--- config.mk ---
export PLATFORM = ihp-sg13g2
export DESIGN_NAME = kypd_key_entry_flat
export DESIGN_NICKNAME = d
export VERILOG_FILES = /design/src/rtl/kypd_key_entry_if.sv /design/src/rtl/kypd_key_entry.sv /design/src/flat_wrapper.sv
export SDC_FILE = /design/constraint.sdc
export NUM_CORES = 1
export LEC_CHECK = 0
export BUFFER_PORTS_ARGS = -buffer_cell sg13g2_buf_1
export CAP_MARGIN = 30
export CORE_UTILIZATION = 45
export CTS_BUF_LIST = sg13g2_buf_8
export CTS_CLUSTER_DIAMETER = 120
export DETAILED_ROUTE_END_ITERATION = 7
export PLACE_DENSITY = 0.64
export SLEW_MARGIN = 15
export SYNTH_ARGS = -nofsm -noshare
export SYNTH_HDL_FRONTEND = slang
export SYNTH_SLANG_ARGS = --single-unit
--- constraint.sdc ---
create_clock -name clk -period 3.9 [get_ports clk]
set_input_delay 0.195 -clock clk [delete_from_list [all_inputs] [get_ports clk]]
set_output_delay 0.195 -clock clk [all_outputs]
set_load 0.02 [all_outputs]
--- src/rtl/kypd_key_entry_if.sv ---
// Keypad entry bus: decoder-side inputs and debounced key/entry outputs.
// The master drives the decoder signals and the slave drives the results.
interface kypd_key_entry_if #(
  parameter int NUM_DIGITS = 4
);
  localparam int DW = 4 * NUM_DIGITS;
  localparam int NW = $clog2(NUM_DIGITS + 1);

  logic [3:0]    key_code;
  logic          key_pressed;
  logic          key_valid;
  logic [3:0]    key_out;
  logic [DW-1:0] entry;
  logic [NW-1:0] digit_count;
  logic          entry_full;
  logic [DW-1:0] value_out;
  logic          value_valid;

  modport master (
    output key_code, key_pressed,
    input  key_valid, key_out, entry, digit_count,
    input  entry_full, value_out, value_valid
  );

  modport slave (
    input  key_code, key_pressed,
    output key_valid, key_out, entry, digit_count,
    output entry_full, value_out, value_valid
  );
endinterface

--- src/rtl/kypd_key_entry.sv ---
// Debounces the keypad decoder output into single press events and
// assembles them into a hex entry with backspace and enter.
module kypd_key_entry #(
  parameter int DEBOUNCE_CYCLES = 1_000_000,
  parameter int NUM_DIGITS      = 4
) (
  input  logic clk,
  input  logic rst,
  kypd_key_entry_if.slave bus
);
  localparam int CW = $clog2(DEBOUNCE_CYCLES);
  localparam int DW = 4 * NUM_DIGITS;
  localparam int NW = $clog2(NUM_DIGITS + 1);
  localparam logic [CW-1:0] CMAX = CW'(DEBOUNCE_CYCLES - 1);
  localparam logic [NW-1:0] NFULL = NW'(NUM_DIGITS);

  localparam logic [0:0] IDLE = 1'b0;
  localparam logic [0:0] HELD = 1'b1;

  logic [4:0]    sample_q, sample_d;
  logic [CW-1:0] cnt_q, cnt_d;
  logic [0:0]    state_q, state_d;
  logic          kv_q, kv_d;
  logic [3:0]    kout_q, kout_d;
  logic [DW-1:0] entry_q, entry_d;
  logic [NW-1:0] count_q, count_d;
  logic [DW-1:0] value_q, value_d;
  logic          vv_q, vv_d;

  logic stable;
  logic accept;
  logic full;
  logic is_dig, is_bs, is_ent;
  logic [3:0] code;

  assign stable = (cnt_q == CMAX);
  assign code   = sample_q[3:0];
  assign full   = (count_q == NFULL);
  assign accept = (state_q == IDLE) && stable && sample_q[4];
  assign is_dig = (code <= 4'hD);
  assign is_bs  = (code == 4'hE);
  assign is_ent = (code == 4'hF);

  always_comb begin
    sample_d = {bus.key_pressed, bus.key_code};
    cnt_d    = cnt_q;
    state_d  = state_q;
    kv_d     = accept;
    kout_d   = kout_q;
    entry_d  = entry_q;
    count_d  = count_q;
    value_d  = value_q;
    vv_d     = 1'b0;

    if (sample_d != sample_q) begin
      cnt_d = '0;
    end else if (cnt_q != CMAX) begin
      cnt_d = cnt_q + CW'(1);
    end

    // Release must also be debounced before a new press is accepted.
    if (accept) begin
      state_d = HELD;
    end else if (state_q == HELD && stable && !sample_q[4]) begin
      state_d = IDLE;
    end

    if (accept) begin
      kout_d = code;
      unique case (1'b1)
        is_dig: begin
          if (!full) begin
            entry_d = (entry_q << 4) | DW'(code);
            count_d = count_q + NW'(1);
          end
        end
        is_bs: begin
          if (count_q != '0) begin
            entry_d = entry_q >> 4;
            count_d = count_q - NW'(1);
          end
        end
        is_ent: begin
          if (count_q != '0) begin
            value_d = entry_q;
            vv_d    = 1'b1;
            entry_d = '0;
            count_d = '0;
          end
        end
      endcase
    end
  end

  always_ff @(posedge clk) begin
    if (rst) begin
      sample_q <= '0;
      cnt_q    <= '0;
      state_q  <= IDLE;
      kv_q     <= 1'b0;
      kout_q   <= '0;
      entry_q  <= '0;
      count_q  <= '0;
      value_q  <= '0;
      vv_q     <= 1'b0;
    end else begin
      sample_q <= sample_d;
      cnt_q    <= cnt_d;
      state_q  <= state_d;
      kv_q     <= kv_d;
      kout_q   <= kout_d;
      entry_q  <= entry_d;
      count_q  <= count_d;
      value_q  <= value_d;
      vv_q     <= vv_d;
    end
  end

  assign bus.key_valid   = kv_q;
  assign bus.key_out     = kout_q;
  assign bus.entry       = entry_q;
  assign bus.digit_count = count_q;
  assign bus.entry_full  = full;
  assign bus.value_out   = value_q;
  assign bus.value_valid = vv_q;
endmodule

--- src/flat_wrapper.sv ---
// flat-port wrapper written by rule: the top's interface ports become plain ports
module kypd_key_entry_flat 
#(
  parameter int DEBOUNCE_CYCLES = 1_000_000,
  parameter int NUM_DIGITS      = 4
)
  (clk, rst, bus_key_code, bus_key_pressed, bus_key_valid, bus_key_out, bus_entry, bus_digit_count, bus_entry_full, bus_value_out, bus_value_valid);
  kypd_key_entry_if #(.NUM_DIGITS(NUM_DIGITS)) bus_i ();
  input  logic clk;
  input  logic rst;
  input wire logic [$bits(bus_i.key_code)-1:0] bus_key_code;
  input wire logic [$bits(bus_i.key_pressed)-1:0] bus_key_pressed;
  output wire logic [$bits(bus_i.key_valid)-1:0] bus_key_valid;
  output wire logic [$bits(bus_i.key_out)-1:0] bus_key_out;
  output wire logic [$bits(bus_i.entry)-1:0] bus_entry;
  output wire logic [$bits(bus_i.digit_count)-1:0] bus_digit_count;
  output wire logic [$bits(bus_i.entry_full)-1:0] bus_entry_full;
  output wire logic [$bits(bus_i.value_out)-1:0] bus_value_out;
  output wire logic [$bits(bus_i.value_valid)-1:0] bus_value_valid;
  assign bus_i.key_code = bus_key_code;
  assign bus_i.key_pressed = bus_key_pressed;
  assign bus_key_valid = bus_i.key_valid;
  assign bus_key_out = bus_i.key_out;
  assign bus_entry = bus_i.entry;
  assign bus_digit_count = bus_i.digit_count;
  assign bus_entry_full = bus_i.entry_full;
  assign bus_value_out = bus_i.value_out;
  assign bus_value_valid = bus_i.value_valid;
  kypd_key_entry #(.DEBOUNCE_CYCLES(DEBOUNCE_CYCLES), .NUM_DIGITS(NUM_DIGITS)) u_core (.clk(clk), .rst(rst), .bus(bus_i));
endmodule
=== After elaboration in Yosys (flattened, before gate mapping) ===
Index checks and enable logic that the tools add are counted.
W data, S select, Z words.

* Bits in registers: 67
* Bits of input ports: 7
* Output and inout port bits: 42
* Logic and storage cells: 48

* Add/sub/neg operators: 3
* $lt $le $gt $ge: 1
* Eq/ne operators: 9
* Mux-type cells: 11
* Bitwise operators: 4
* Reductions and logical operators: 11

{| class="wikitable"
|+ Operator list
! operator !! number
|-
| $mux W16 || 3
|-
| $pmux W16 S3 || 1
|-
| $add A20 B1 Y20 const B || 1
|-
| $eq A20 B20 Y1 const B || 1
|-
| $ne A20 B20 Y1 const B || 1
|-
| $or A16 B4 Y16 || 1
|-
| $mux W3 || 3
|-
| $pmux W3 S3 || 1
|-
| $eq A4 B4 Y1 const B || 2
|-
| $ne A2 B2 Y1 const B || 3
|-
| $ne A5 B5 Y1 || 1
|-
| $le A4 B4 Y1 const B || 1
|-
| $logic_and A1 B1 Y1 || 4
|-
| $reduce_and A4 Y1 || 1
|-
| $add A3 B1 Y3 const B || 1
|-
| $eq A3 B3 Y1 const B || 1
|-
| $mux W1 || 3
|-
| $not A1 Y1 || 3
|-
| $reduce_and A3 Y1 || 1
|-
| $reduce_bool A3 Y1 || 1
|-
| $reduce_or A3 Y1 || 1
|-
| $sub A3 B1 Y3 const B || 1
|-
| $reduce_bool A2 Y1 || 1
|-
| $reduce_or A2 Y1 || 1
|-
| $logic_not A1 Y1 || 1
|}

=== Depth between registers and ports, before layout ===
Gate-level depths: netlist of run 1.

* Depth in word-level cells: 5
* Mapped depth: 8
* Depth with buffers taken out: 5

=== Worst setup path after synthesis of run 1 ===
Ideal clock, no wire load.

* Path kind: reg-to-reg
* Start: reg u_core.cnt_q[0]
* End: reg u_core.value_q[11] (netlist: u_core.bus.value_out[11])
* Arrival time: 1232 ps
* Required time: 3773 ps
* Setup slack: 2542 ps
* Stages on the path, launching flop included: 8
* Path buffers: 2
* Period minus slack after synthesis: 1358 ps
* Path through: dfrbpq_1 nand4_1 or4_1 buf_4 nor4_2 buf_8 nand2_2 a21oi_2

* Word-level cells in the longest chain between the ends: 4

{| class="wikitable"
|+ RTL lines
! item !! RTL line !! source
|-
| from (decl) || kypd_key_entry.sv:21 || <nowiki>logic [CW-1:0] cnt_q, cnt_d;</nowiki>
|-
| from (signal assigned) || kypd_key_entry.sv:108 || <nowiki>cnt_q <= cnt_d;</nowiki>
|-
| $eq A20 B20 Y1 || kypd_key_entry.sv:36 || <nowiki>assign stable = (cnt_q == CMAX);</nowiki>
|-
| $logic_and A1 B1 Y1 (2 in series) || kypd_key_entry.sv:39 || <nowiki>assign accept = (state_q == IDLE) && stable && sample_q[4];</nowiki>
|-
| $reduce_and A3 Y1 (no line) || - ||
|-
| to (signal assigned) || kypd_key_entry.sv:114 || <nowiki>value_q <= value_d;</nowiki>
|-
| to (decl) || kypd_key_entry.sv:27 || <nowiki>logic [DW-1:0] value_q, value_d;</nowiki>
|}

No other way between the ends.
A chain may end at the register's enable or synchronous reset.

=== Worst setup path after layout of run 1 ===
* Start: reg u_core.cnt_q[10]
* End: reg u_core.value_q[4] (netlist: u_core.bus.value_out[4])

The elaborated chain is that of the path after synthesis.

==> results.rst, run 1 <==
.. list-table::
   :header-rows: 1

   * - Metric
     - Value
   * - Max stage delay cell, worst path
     - sg13g2_nand3_1
   * - Outcome
     - finished, violations left
   * - CP Buf/Inv Count
     - 2
   * - Kind of cell with the highest combined delay on the critical path
     - simple AND/OR/NAND/NOR gates
   * - Final critical path time including I/O delays and setup
     - 1.790 ns
   * - Total placed cells including tap cells
     - 477
   * - Routed Wire Length
     - between 10,000 and 15,000 µm
   * - Worst-Margin Slew
     - between 0.3 and 0.4 ns
   * - Final Setup Violations
     - 0
   * - Cell Pwr Density
     - roughly 200 mW/mm²
   * - Cell area after synthesis
     - about 0.0061 mm²
   * - Buffers from clock root to sink, at most
     - 2
   * - Share of the yosys chip area belonging to registers
     - 0.5341
   * - Clock latency at the later pin of the worst-skew pair
     - between 0.2 and 0.25 ns
   * - Hold slack final
     - 0.1370 ns
   * - Highest fanout seen on the critical path
     - 8
   * - I/O Buffers
     - between 40 and 50
   * - Fraction of post-synthesis cell area in the top cell type by area
     - 0.5341
   * - Fraction of layout instances using a drive strength above 1
     - 0.07890
   * - Area Overhead vs Synth
     - 20.70%
   * - Global routing usage summed across all routing layers
     - 0.06784
   * - Number of hold-slack violations in the final timing report
     - 0
   * - Deepest level of the CTS H-tree
     - 4
   * - Post-CTS setup buffers
     - 0
   * - Most used DFF post-synth
     - sg13g2_dfrbpq_1
   * - Post-synth top area cell
     - sg13g2_dfrbpq_1
   * - Leakage
     - between 300 and 400 nW
   * - Synthesis Warnings
     - 1
   * - Worst IR Drop VDD
     - 3.662 mV
   * - Total CTS buffers
     - 17
   * - Detail Placement HPWL
     - 8570 µm
   * - Antenna violations before repair
     - 0
   * - Setup repair after global routing missed its margin
     - no
   * - Endpoint class of the critical path
     - flop
   * - Register clock-pin slew on the reported worst setup and hold paths
     - approximately 0.030 ns
   * - Final antenna-violating net count
     - 0
   * - Number of fill cells in the layout
     - ~750
   * - Number of vias per cell after detailed routing
     - 5.385
   * - Horizontal die dimension
     - between 150 and 200 µm
   * - Final net count
     - 503
   * - Worst EP arrival
     - about 1.9 ns
   * - Cell area after placement
     - about 0.007 mm²
   * - Failing checks
     - fanout limit
   * - Routed via count
     - ~2,700
   * - Floorplan Core Area
     - about 0.013 mm²
   * - Tap cell count
     - 0
   * - Required time worst endpoint
     - 3.99 ns
   * - Syn Area/Cell
     - around 17 µm²
   * - Kind of launch point of the worst setup path
     - flop
   * - Aggregate global routing overflow
     - 0
   * - # hold bufs at CTS
     - 0
   * - Cell variety after synth
     - 32
   * - Final cell count without fillers
     - approximately 510
   * - TritonCTS Sinks
     - between 60 and 70
   * - Fraction of the cycle the final worst path needs
     - 0.4590
   * - First-iteration detailed-routing DRC count
     - 110
   * - Initial cell density of the core
     - 0.4665
   * - Pins over their fanout limit
     - 1
   * - Largest stage delay, worst path
     - ~0.32 ns
   * - Row Count
     - 30
   * - Number of inserted diodes
     - 0
   * - Worst path cell trace
     - nor4_1 -> nand3_1 -> nor4_2 -> buf_1 -> buf_1 -> nand2_2 -> a21oi_2
   * - CTS tree
     - built
   * - #FFs+latches synth
     - 67
   * - Die outline height
     - roughly 150 µm
   * - CTS Root Cell
     - sg13g2_buf_8
   * - Category of the critical setup timing path
     - flop to flop
   * - Hold Path Class
     - input port to flop
   * - Post-Route Skew
     - roughly 0.0036 ns
   * - Pre-antenna DRT Iters
     - 4
   * - Mean routed wirelength per cell
     - about 22 µm
   * - Cells after synthesis
     - approximately 360
   * - Number of global-route vias before repair
     - approximately 2,800
   * - Number of ports placed on the die boundary
     - 49
   * - Wire length of the first global-routing pass
     - roughly 18,000 µm
   * - Cell types with the largest area share after synthesis
     - sg13g2_dfrbpq_1 (53%), sg13g2_nand2_1 (7.0%), sg13g2_a21oi_1 (4.9%), sg13g2_nand3_1 (3.4%), sg13g2_o21ai_1 (3.4%)
   * - Pin count of the biggest net entering global routing
     - 17
   * - Total die area
     - roughly 0.023 mm²
   * - Post-route DRC violation count
     - 0
   * - Upper clock frequency limit
     - ~0.56 GHz
   * - Routability cong.
     - approximately 0.51
   * - Post-route setup TNS
     - 0 ns
   * - Number of max-slew violations in the final report
     - 0
   * - Relative max-transition margin
     - 0.8531
   * - Count of cells resized by post-cts repair
     - 0
   * - Maximum capacitance violations
     - 0
   * - CP most frequent cell
     - sg13g2_buf_1
   * - Final standard cell area without fillers
     - approximately 0.0074 mm²
-- routing by layer --
layer / track usage / vias up / wire length [µm]
Metal1: - / 1504 / -
Metal5: 0 / - / 0
Metal4: 0 / 0 / 202
Metal2: 0.1693 / 1182 / 5806
Metal3: 0.1092 / 44 / 4971
-- path summary, 6_finish.rpt --
check	startpoint	endpoint	slack [ns]	depth (start not counted)
setup / recovery	u_core.cnt_q[10]	u_core.bus.value_out[4]	2.11	7
hold reg to reg	u_core.bus.value_out[15]	u_core.bus.value_out[15]	0.29	2
hold / removal	bus_key_code[2]	u_core.sample_q[2]	0.14	2
setup reg to reg	u_core.cnt_q[10]	u_core.bus.value_out[4]	2.11	7
-- through the flow --
stage               power [mW]  worst slack, ns  utilization
global placement        0.9689            2.188       0.5273
finish                   1.485            2.110       0.5631
global route             1.536            1.971       0.5631
detailed placement      0.9693            2.115       0.5273
CTS                      1.495            2.090       0.5631
floorplan               0.9625            2.542            -
-- cell usage after synthesis (3+ instances only) --
cell type / number
sg13g2_a21oi_1: 33
sg13g2_a21oi_2: 10
sg13g2_and3_1: 4
sg13g2_buf_1: 20
sg13g2_dfrbpq_1: 67
sg13g2_inv_1: 4
sg13g2_mux2_1: 6
sg13g2_nand2_1: 59
sg13g2_nand2_2: 11
sg13g2_nand3_1: 23
sg13g2_nand4_1: 9
sg13g2_nor2_1: 24
sg13g2_nor2b_1: 14
sg13g2_nor3_1: 8
sg13g2_nor4_1: 4
sg13g2_o21ai_1: 23
sg13g2_or3_1: 3
sg13g2_or4_1: 3
sg13g2_xnor2_1: 9
sg13g2_xor2_1: 13
-- power breakdown --
group / internal, mW / switching [mW] / total, mW
sequential: 0.933 / 0.00272 / 0.936
combinational: 0.00682 / 0.0194 / 0.0262
clock: 0.326 / 0.196 / 0.523
total: 1.27 / 0.218 / 1.48
-- sequential cells by signal (all words and copies together), names as in the netlist --
signal / cells
u_core.bus.digit_count: 3
u_core.bus.entry: 16
u_core.bus.key_out: 4
u_core.bus.key_valid: 1
u_core.bus.value_out: 16
u_core.bus.value_valid: 1
u_core.cnt_q: 20
u_core.sample_q: 5
u_core.state_q: 1
-- worst register-to-register path, stage delays in order, from the launching register on --
cell and delay [ns]:
sg13g2_dfrbpq_1 0.21, sg13g2_nor4_1 0.21, sg13g2_nand3_1 0.32, sg13g2_nor4_2 0.26
sg13g2_buf_1 0.23, sg13g2_buf_1 0.26, sg13g2_nand2_2 0.10, sg13g2_a21oi_2 0.08
-- layout by cell type (no fill, tap or decap), types with 3 or more instances in the layout --
cell,netlist,routed
sg13g2_a21oi_1,33,33
sg13g2_nor3_1,8,8
sg13g2_and3_1,4,4
sg13g2_a21oi_2,10,10
sg13g2_xor2_1,13,13
sg13g2_buf_1,20,72
sg13g2_or3_1,3,3
sg13g2_nor4_1,4,4
sg13g2_or4_1,3,3
sg13g2_tiehi,1,67
sg13g2_nand3_1,23,23
sg13g2_nand4_1,9,9
sg13g2_mux2_1,6,6
sg13g2_nand2_2,11,11
sg13g2_inv_1,4,17
sg13g2_xnor2_1,9,9
sg13g2_o21ai_1,23,23
sg13g2_nor2b_1,14,14
sg13g2_buf_8,1,17
sg13g2_nand2_1,59,59
sg13g2_dfrbpq_1,67,67
sg13g2_nor2_1,24,24
-- final cells by class --
class | count | area (µm²) | area share
multi-input cells | 267 | 2633 | 0.3549
flip-flops and latches | 67 | 3282 | 0.4425
inverters | 4 | 21.77 | 0.002935
clock inverters | 13 | 70.76 | 0.009540
clock buffers | 17 | 401.0 | 0.05406
repair buffers | 72 | 522.5 | 0.07045
tie cells | 67 | 486.3 | 0.06556
-- cells by family (layout without fill, tap and decap cells) --
logic type / Yosys count / in the layout / synth area share
AOI/OAI and AO/OA: 68 / 68 / 0.1107
xor gates and xnor gates: 22 / 22 / 0.05196
buffers and inverters: 28 / 106 / 0.03632
DFF: 67 / 67 / 0.5341
muxes: 6 / 6 / 0.01771
other: 1 / 67 / 0.001181
and+or+nand+nor: 171 / 171 / 0.2480
(Power assumes the default switching activity.)
==> run 2: changes to the inputs <==
==> constraint.sdc (replaced) <==
create_clock -name clk -period 1.65 [get_ports clk]
set_input_delay 0.0825 -clock clk [delete_from_list [all_inputs] [get_ports clk]]
set_output_delay 0.0825 -clock clk [all_outputs]
set_load 0.02 [all_outputs]
==> results.rst, run 2 (synthesis gave the netlist of run 1 again) <==
.. list-table::
   :header-rows: 1

   * - Metric
     - Value
   * - Cell area after placement
     - 0.006998 mm² (+0.76%)
   * - Horizontal die dimension
     - 151.9 µm (unchanged)
   * - Worst IR Drop VDD
     - 5.118 mV (+40%)
   * - Kind of launch point of the worst setup path
     - flop
   * - Highest fanout seen on the critical path
     - 8 (unchanged)
   * - Number of ports placed on the die boundary
     - 49 (unchanged)
   * - Gr busiest metal
     - Metal2
   * - Outcome
     - finished, violations left
   * - Clock latency at the later pin of the worst-skew pair
     - 0.23 ns (about the same)
   * - Post-route DRC violation count
     - 0 (unchanged)
   * - Worst EP arrival
     - 1.61 ns (-0.27 ns)
   * - Fraction of layout instances using a drive strength above 1
     - 0.08806 (+0.009167)
   * - Number of hold-slack violations in the final timing report
     - 0 (unchanged)
   * - CTS Root Cell
     - sg13g2_buf_8
   * - Relative max-transition margin
     - 0.8500 (-0.003067)
   * - Buffers from clock root to sink, at most
     - 2 (unchanged)
   * - Routability cong.
     - 0.5045 (-0.85%)
   * - Setup repair after global routing missed its margin
     - no
   * - Fraction of the cycle the final worst path needs
     - 0.9189 (+0.4598)
   * - Max reg flops
     - 20 (unchanged)
   * - Row Count
     - 30 (unchanged)
   * - Final cell count without fillers
     - 511 (+0.79%)
   * - Number of inserted diodes
     - 0 (unchanged)
   * - GR Layer Usage Metal4
     - 0 (unchanged)
   * - Area Overhead vs Synth
     - 21.55%
   * - Mean routed wirelength per cell
     - 21.61 µm (-0.22%)
   * - Final standard cell area without fillers
     - 0.007470 mm² (+0.71%)
   * - Number of global-route vias before repair
     - 2,917 (+4.4%)
   * - Global routing usage on Metal3
     - 0.1163 (+0.007158)
   * - Count of cells resized by post-cts repair
     - 0 (unchanged)
   * - I/O Buffers
     - 48 (unchanged)
   * - Leakage
     - 379.8 nW (-1.7%)
   * - Total placed cells including tap cells
     - 481 (+0.84%)
   * - Register clock-pin slew on the reported worst setup and hold paths
     - 0.03 ns (about the same)
   * - Worst slack at placement
     - 0.1016 ns (-2.014 ns)
   * - Most frequent cells in the layout
     - sg13g2_buf_1 (71), sg13g2_dfrbpq_1 (67), sg13g2_tiehi (67)
   * - Maximum capacitance violations
     - 0 (unchanged)
   * - Worst-Margin Slew
     - 0.3761 ns (+0.007690 ns)
   * - Total CTS buffers
     - 17 (unchanged)
   * - Routed via count
     - 2,755 (+0.92%)
   * - Tap cell count
     - 0 (unchanged)
   * - Final Setup Violations
     - 0 (unchanged)
   * - Register with the most flip-flops
     - u_core.cnt_q
   * - Number of max-slew violations in the final report
     - 0 (unchanged)
   * - Combined area of the multi-input logic cells
     - 0.002633 mm² (unchanged)
   * - Routed Wire Length
     - 11,040 µm (+0.56%)
   * - FF/Latch Area
     - 0.003282 mm² (unchanged)
   * - Aggregate global routing overflow
     - 0 (unchanged)
   * - Number of fill cells in the layout
     - 754 (+1.2%)
   * - Post-CTS setup buffers
     - 0 (unchanged)
   * - Die outline height
     - 151.9 µm (unchanged)
   * - Post-route setup TNS
     - 0 ns (unchanged)
   * - Total die area
     - 0.02306 mm² (unchanged)
   * - Hold Path Class
     - input port to flop
   * - Final net count
     - 507 (+0.80%)
   * - Pins over their fanout limit
     - 1 (unchanged)
   * - Global routing usage summed across all routing layers
     - 0.07039 (+0.002553)
   * - TritonCTS Sinks
     - 67 (unchanged)
   * - Slack of the critical path
     - 0.1339 ns (-1.976 ns)
   * - Number of vias per cell after detailed routing
     - 5.391 (+0.13%)
   * - Upper clock frequency limit
     - 0.6596 GHz (+18%)
   * - Most common cell after layout, fill and taps aside
     - sg13g2_buf_1
   * - Metal2 track demand over resource
     - 0.1716 (+0.002357)
   * - Category of the critical setup timing path
     - flop to flop
   * - Failing checks
     - fanout limit
   * - Endpoint class of the critical path
     - flop
   * - Floorplan Core Area
     - 0.01317 mm² (unchanged)
   * - CTS tree
     - built
   * - Deepest level of the CTS H-tree
     - 4 (unchanged)
   * - First-iteration detailed-routing DRC count
     - 138 (+25%)
   * - Antenna violations before repair
     - 0 (unchanged)
   * - Required time worst endpoint
     - 1.74 ns (-2.25 ns)
   * - Detail Placement HPWL
     - 8473 µm (-1.1%)
   * - Pin count of the biggest net entering global routing
     - 17 (unchanged)
   * - Final antenna-violating net count
     - 0 (unchanged)
   * - Power after layout
     - 3.517 mW (+140%)
   * - Wire length of the first global-routing pass
     - 18,520 µm (+3.3%)
   * - Initial cell density of the core
     - 0.4665 (unchanged)
   * - Post-Route Skew
     - 0.007041 ns (+0.003462 ns)
   * - Pre-antenna DRT Iters
     - 4 (unchanged)
   * - # hold bufs at CTS
     - 0 (unchanged)
   * - Final critical path time including I/O delays and setup
     - 1.516 ns (-0.2741 ns)
   * - Cell Pwr Density
     - 470.9 mW/mm² (+140%)
-- run 2: final timing paths --
kind                                 from                      end  slack, ns  cells past startpoint
setup / recovery         u_core.cnt_q[16]     u_core.bus.entry[13]       0.13                      7
hold / removal            bus_key_pressed       u_core.sample_q[4]       0.03                      2
setup reg to reg         u_core.cnt_q[16]     u_core.bus.entry[13]       0.13                      7
hold reg to reg   u_core.bus.value_out[6]  u_core.bus.value_out[6]       0.29                      2
-- run 2: per-layer routing --
metal / part of all wire / wire [µm] / vias to the layer above
Metal1: - / - / 1510
Metal2: 0.52 / 5694 / 1217
Metal3: 0.47 / 5176 / 28
Metal4: 0.015 / 170 / 0
Metal5: 0 / 0 / -
-- run 2: cell type report --
cell class,count,area share
Timing Repair Buffer,76,0.07700
Multi-Input combinational cell,267,0.3524
Inverter,4,0.002915
Clock inverter,13,0.009473
Sequential cell,67,0.4394
Clock buffer,17,0.05368
Tie cell,67,0.06510
-- run 2: worst max-delay path, cell delays in order, from the launching register on --
cell	delay, ns
sg13g2_dfrbpq_1	0.22
sg13g2_nand3_1	0.17
sg13g2_or4_1	0.31
sg13g2_nor3_2	0.19
sg13g2_buf_1	0.16
sg13g2_buf_8	0.10
sg13g2_nand4_1	0.12
sg13g2_a21oi_1	0.12
-- run 2: where the power goes --
| part | total, mW | switching [mW] | internal (mW) |
|---|---|---|---|
| clock | 1.24 | 0.472 | 0.772 |
| sequential | 2.21 | 0.00695 | 2.20 |
| combinational | 0.0611 | 0.0452 | 0.0159 |
| total | 3.52 | 0.525 | 2.99 |
-- run 2: through the flow --
| step | hold WS (ns) | utilization |
|---|---|---|
| finish | 0.02772 | 0.5671 |
| detailed placement | 0.2608 | 0.5313 |
| floorplan | 0.1726 | - |
| CTS | 0.01628 | 0.5671 |
| global placement | 0.2562 | 0.5313 |
| global route | 0.01194 | 0.5671 |
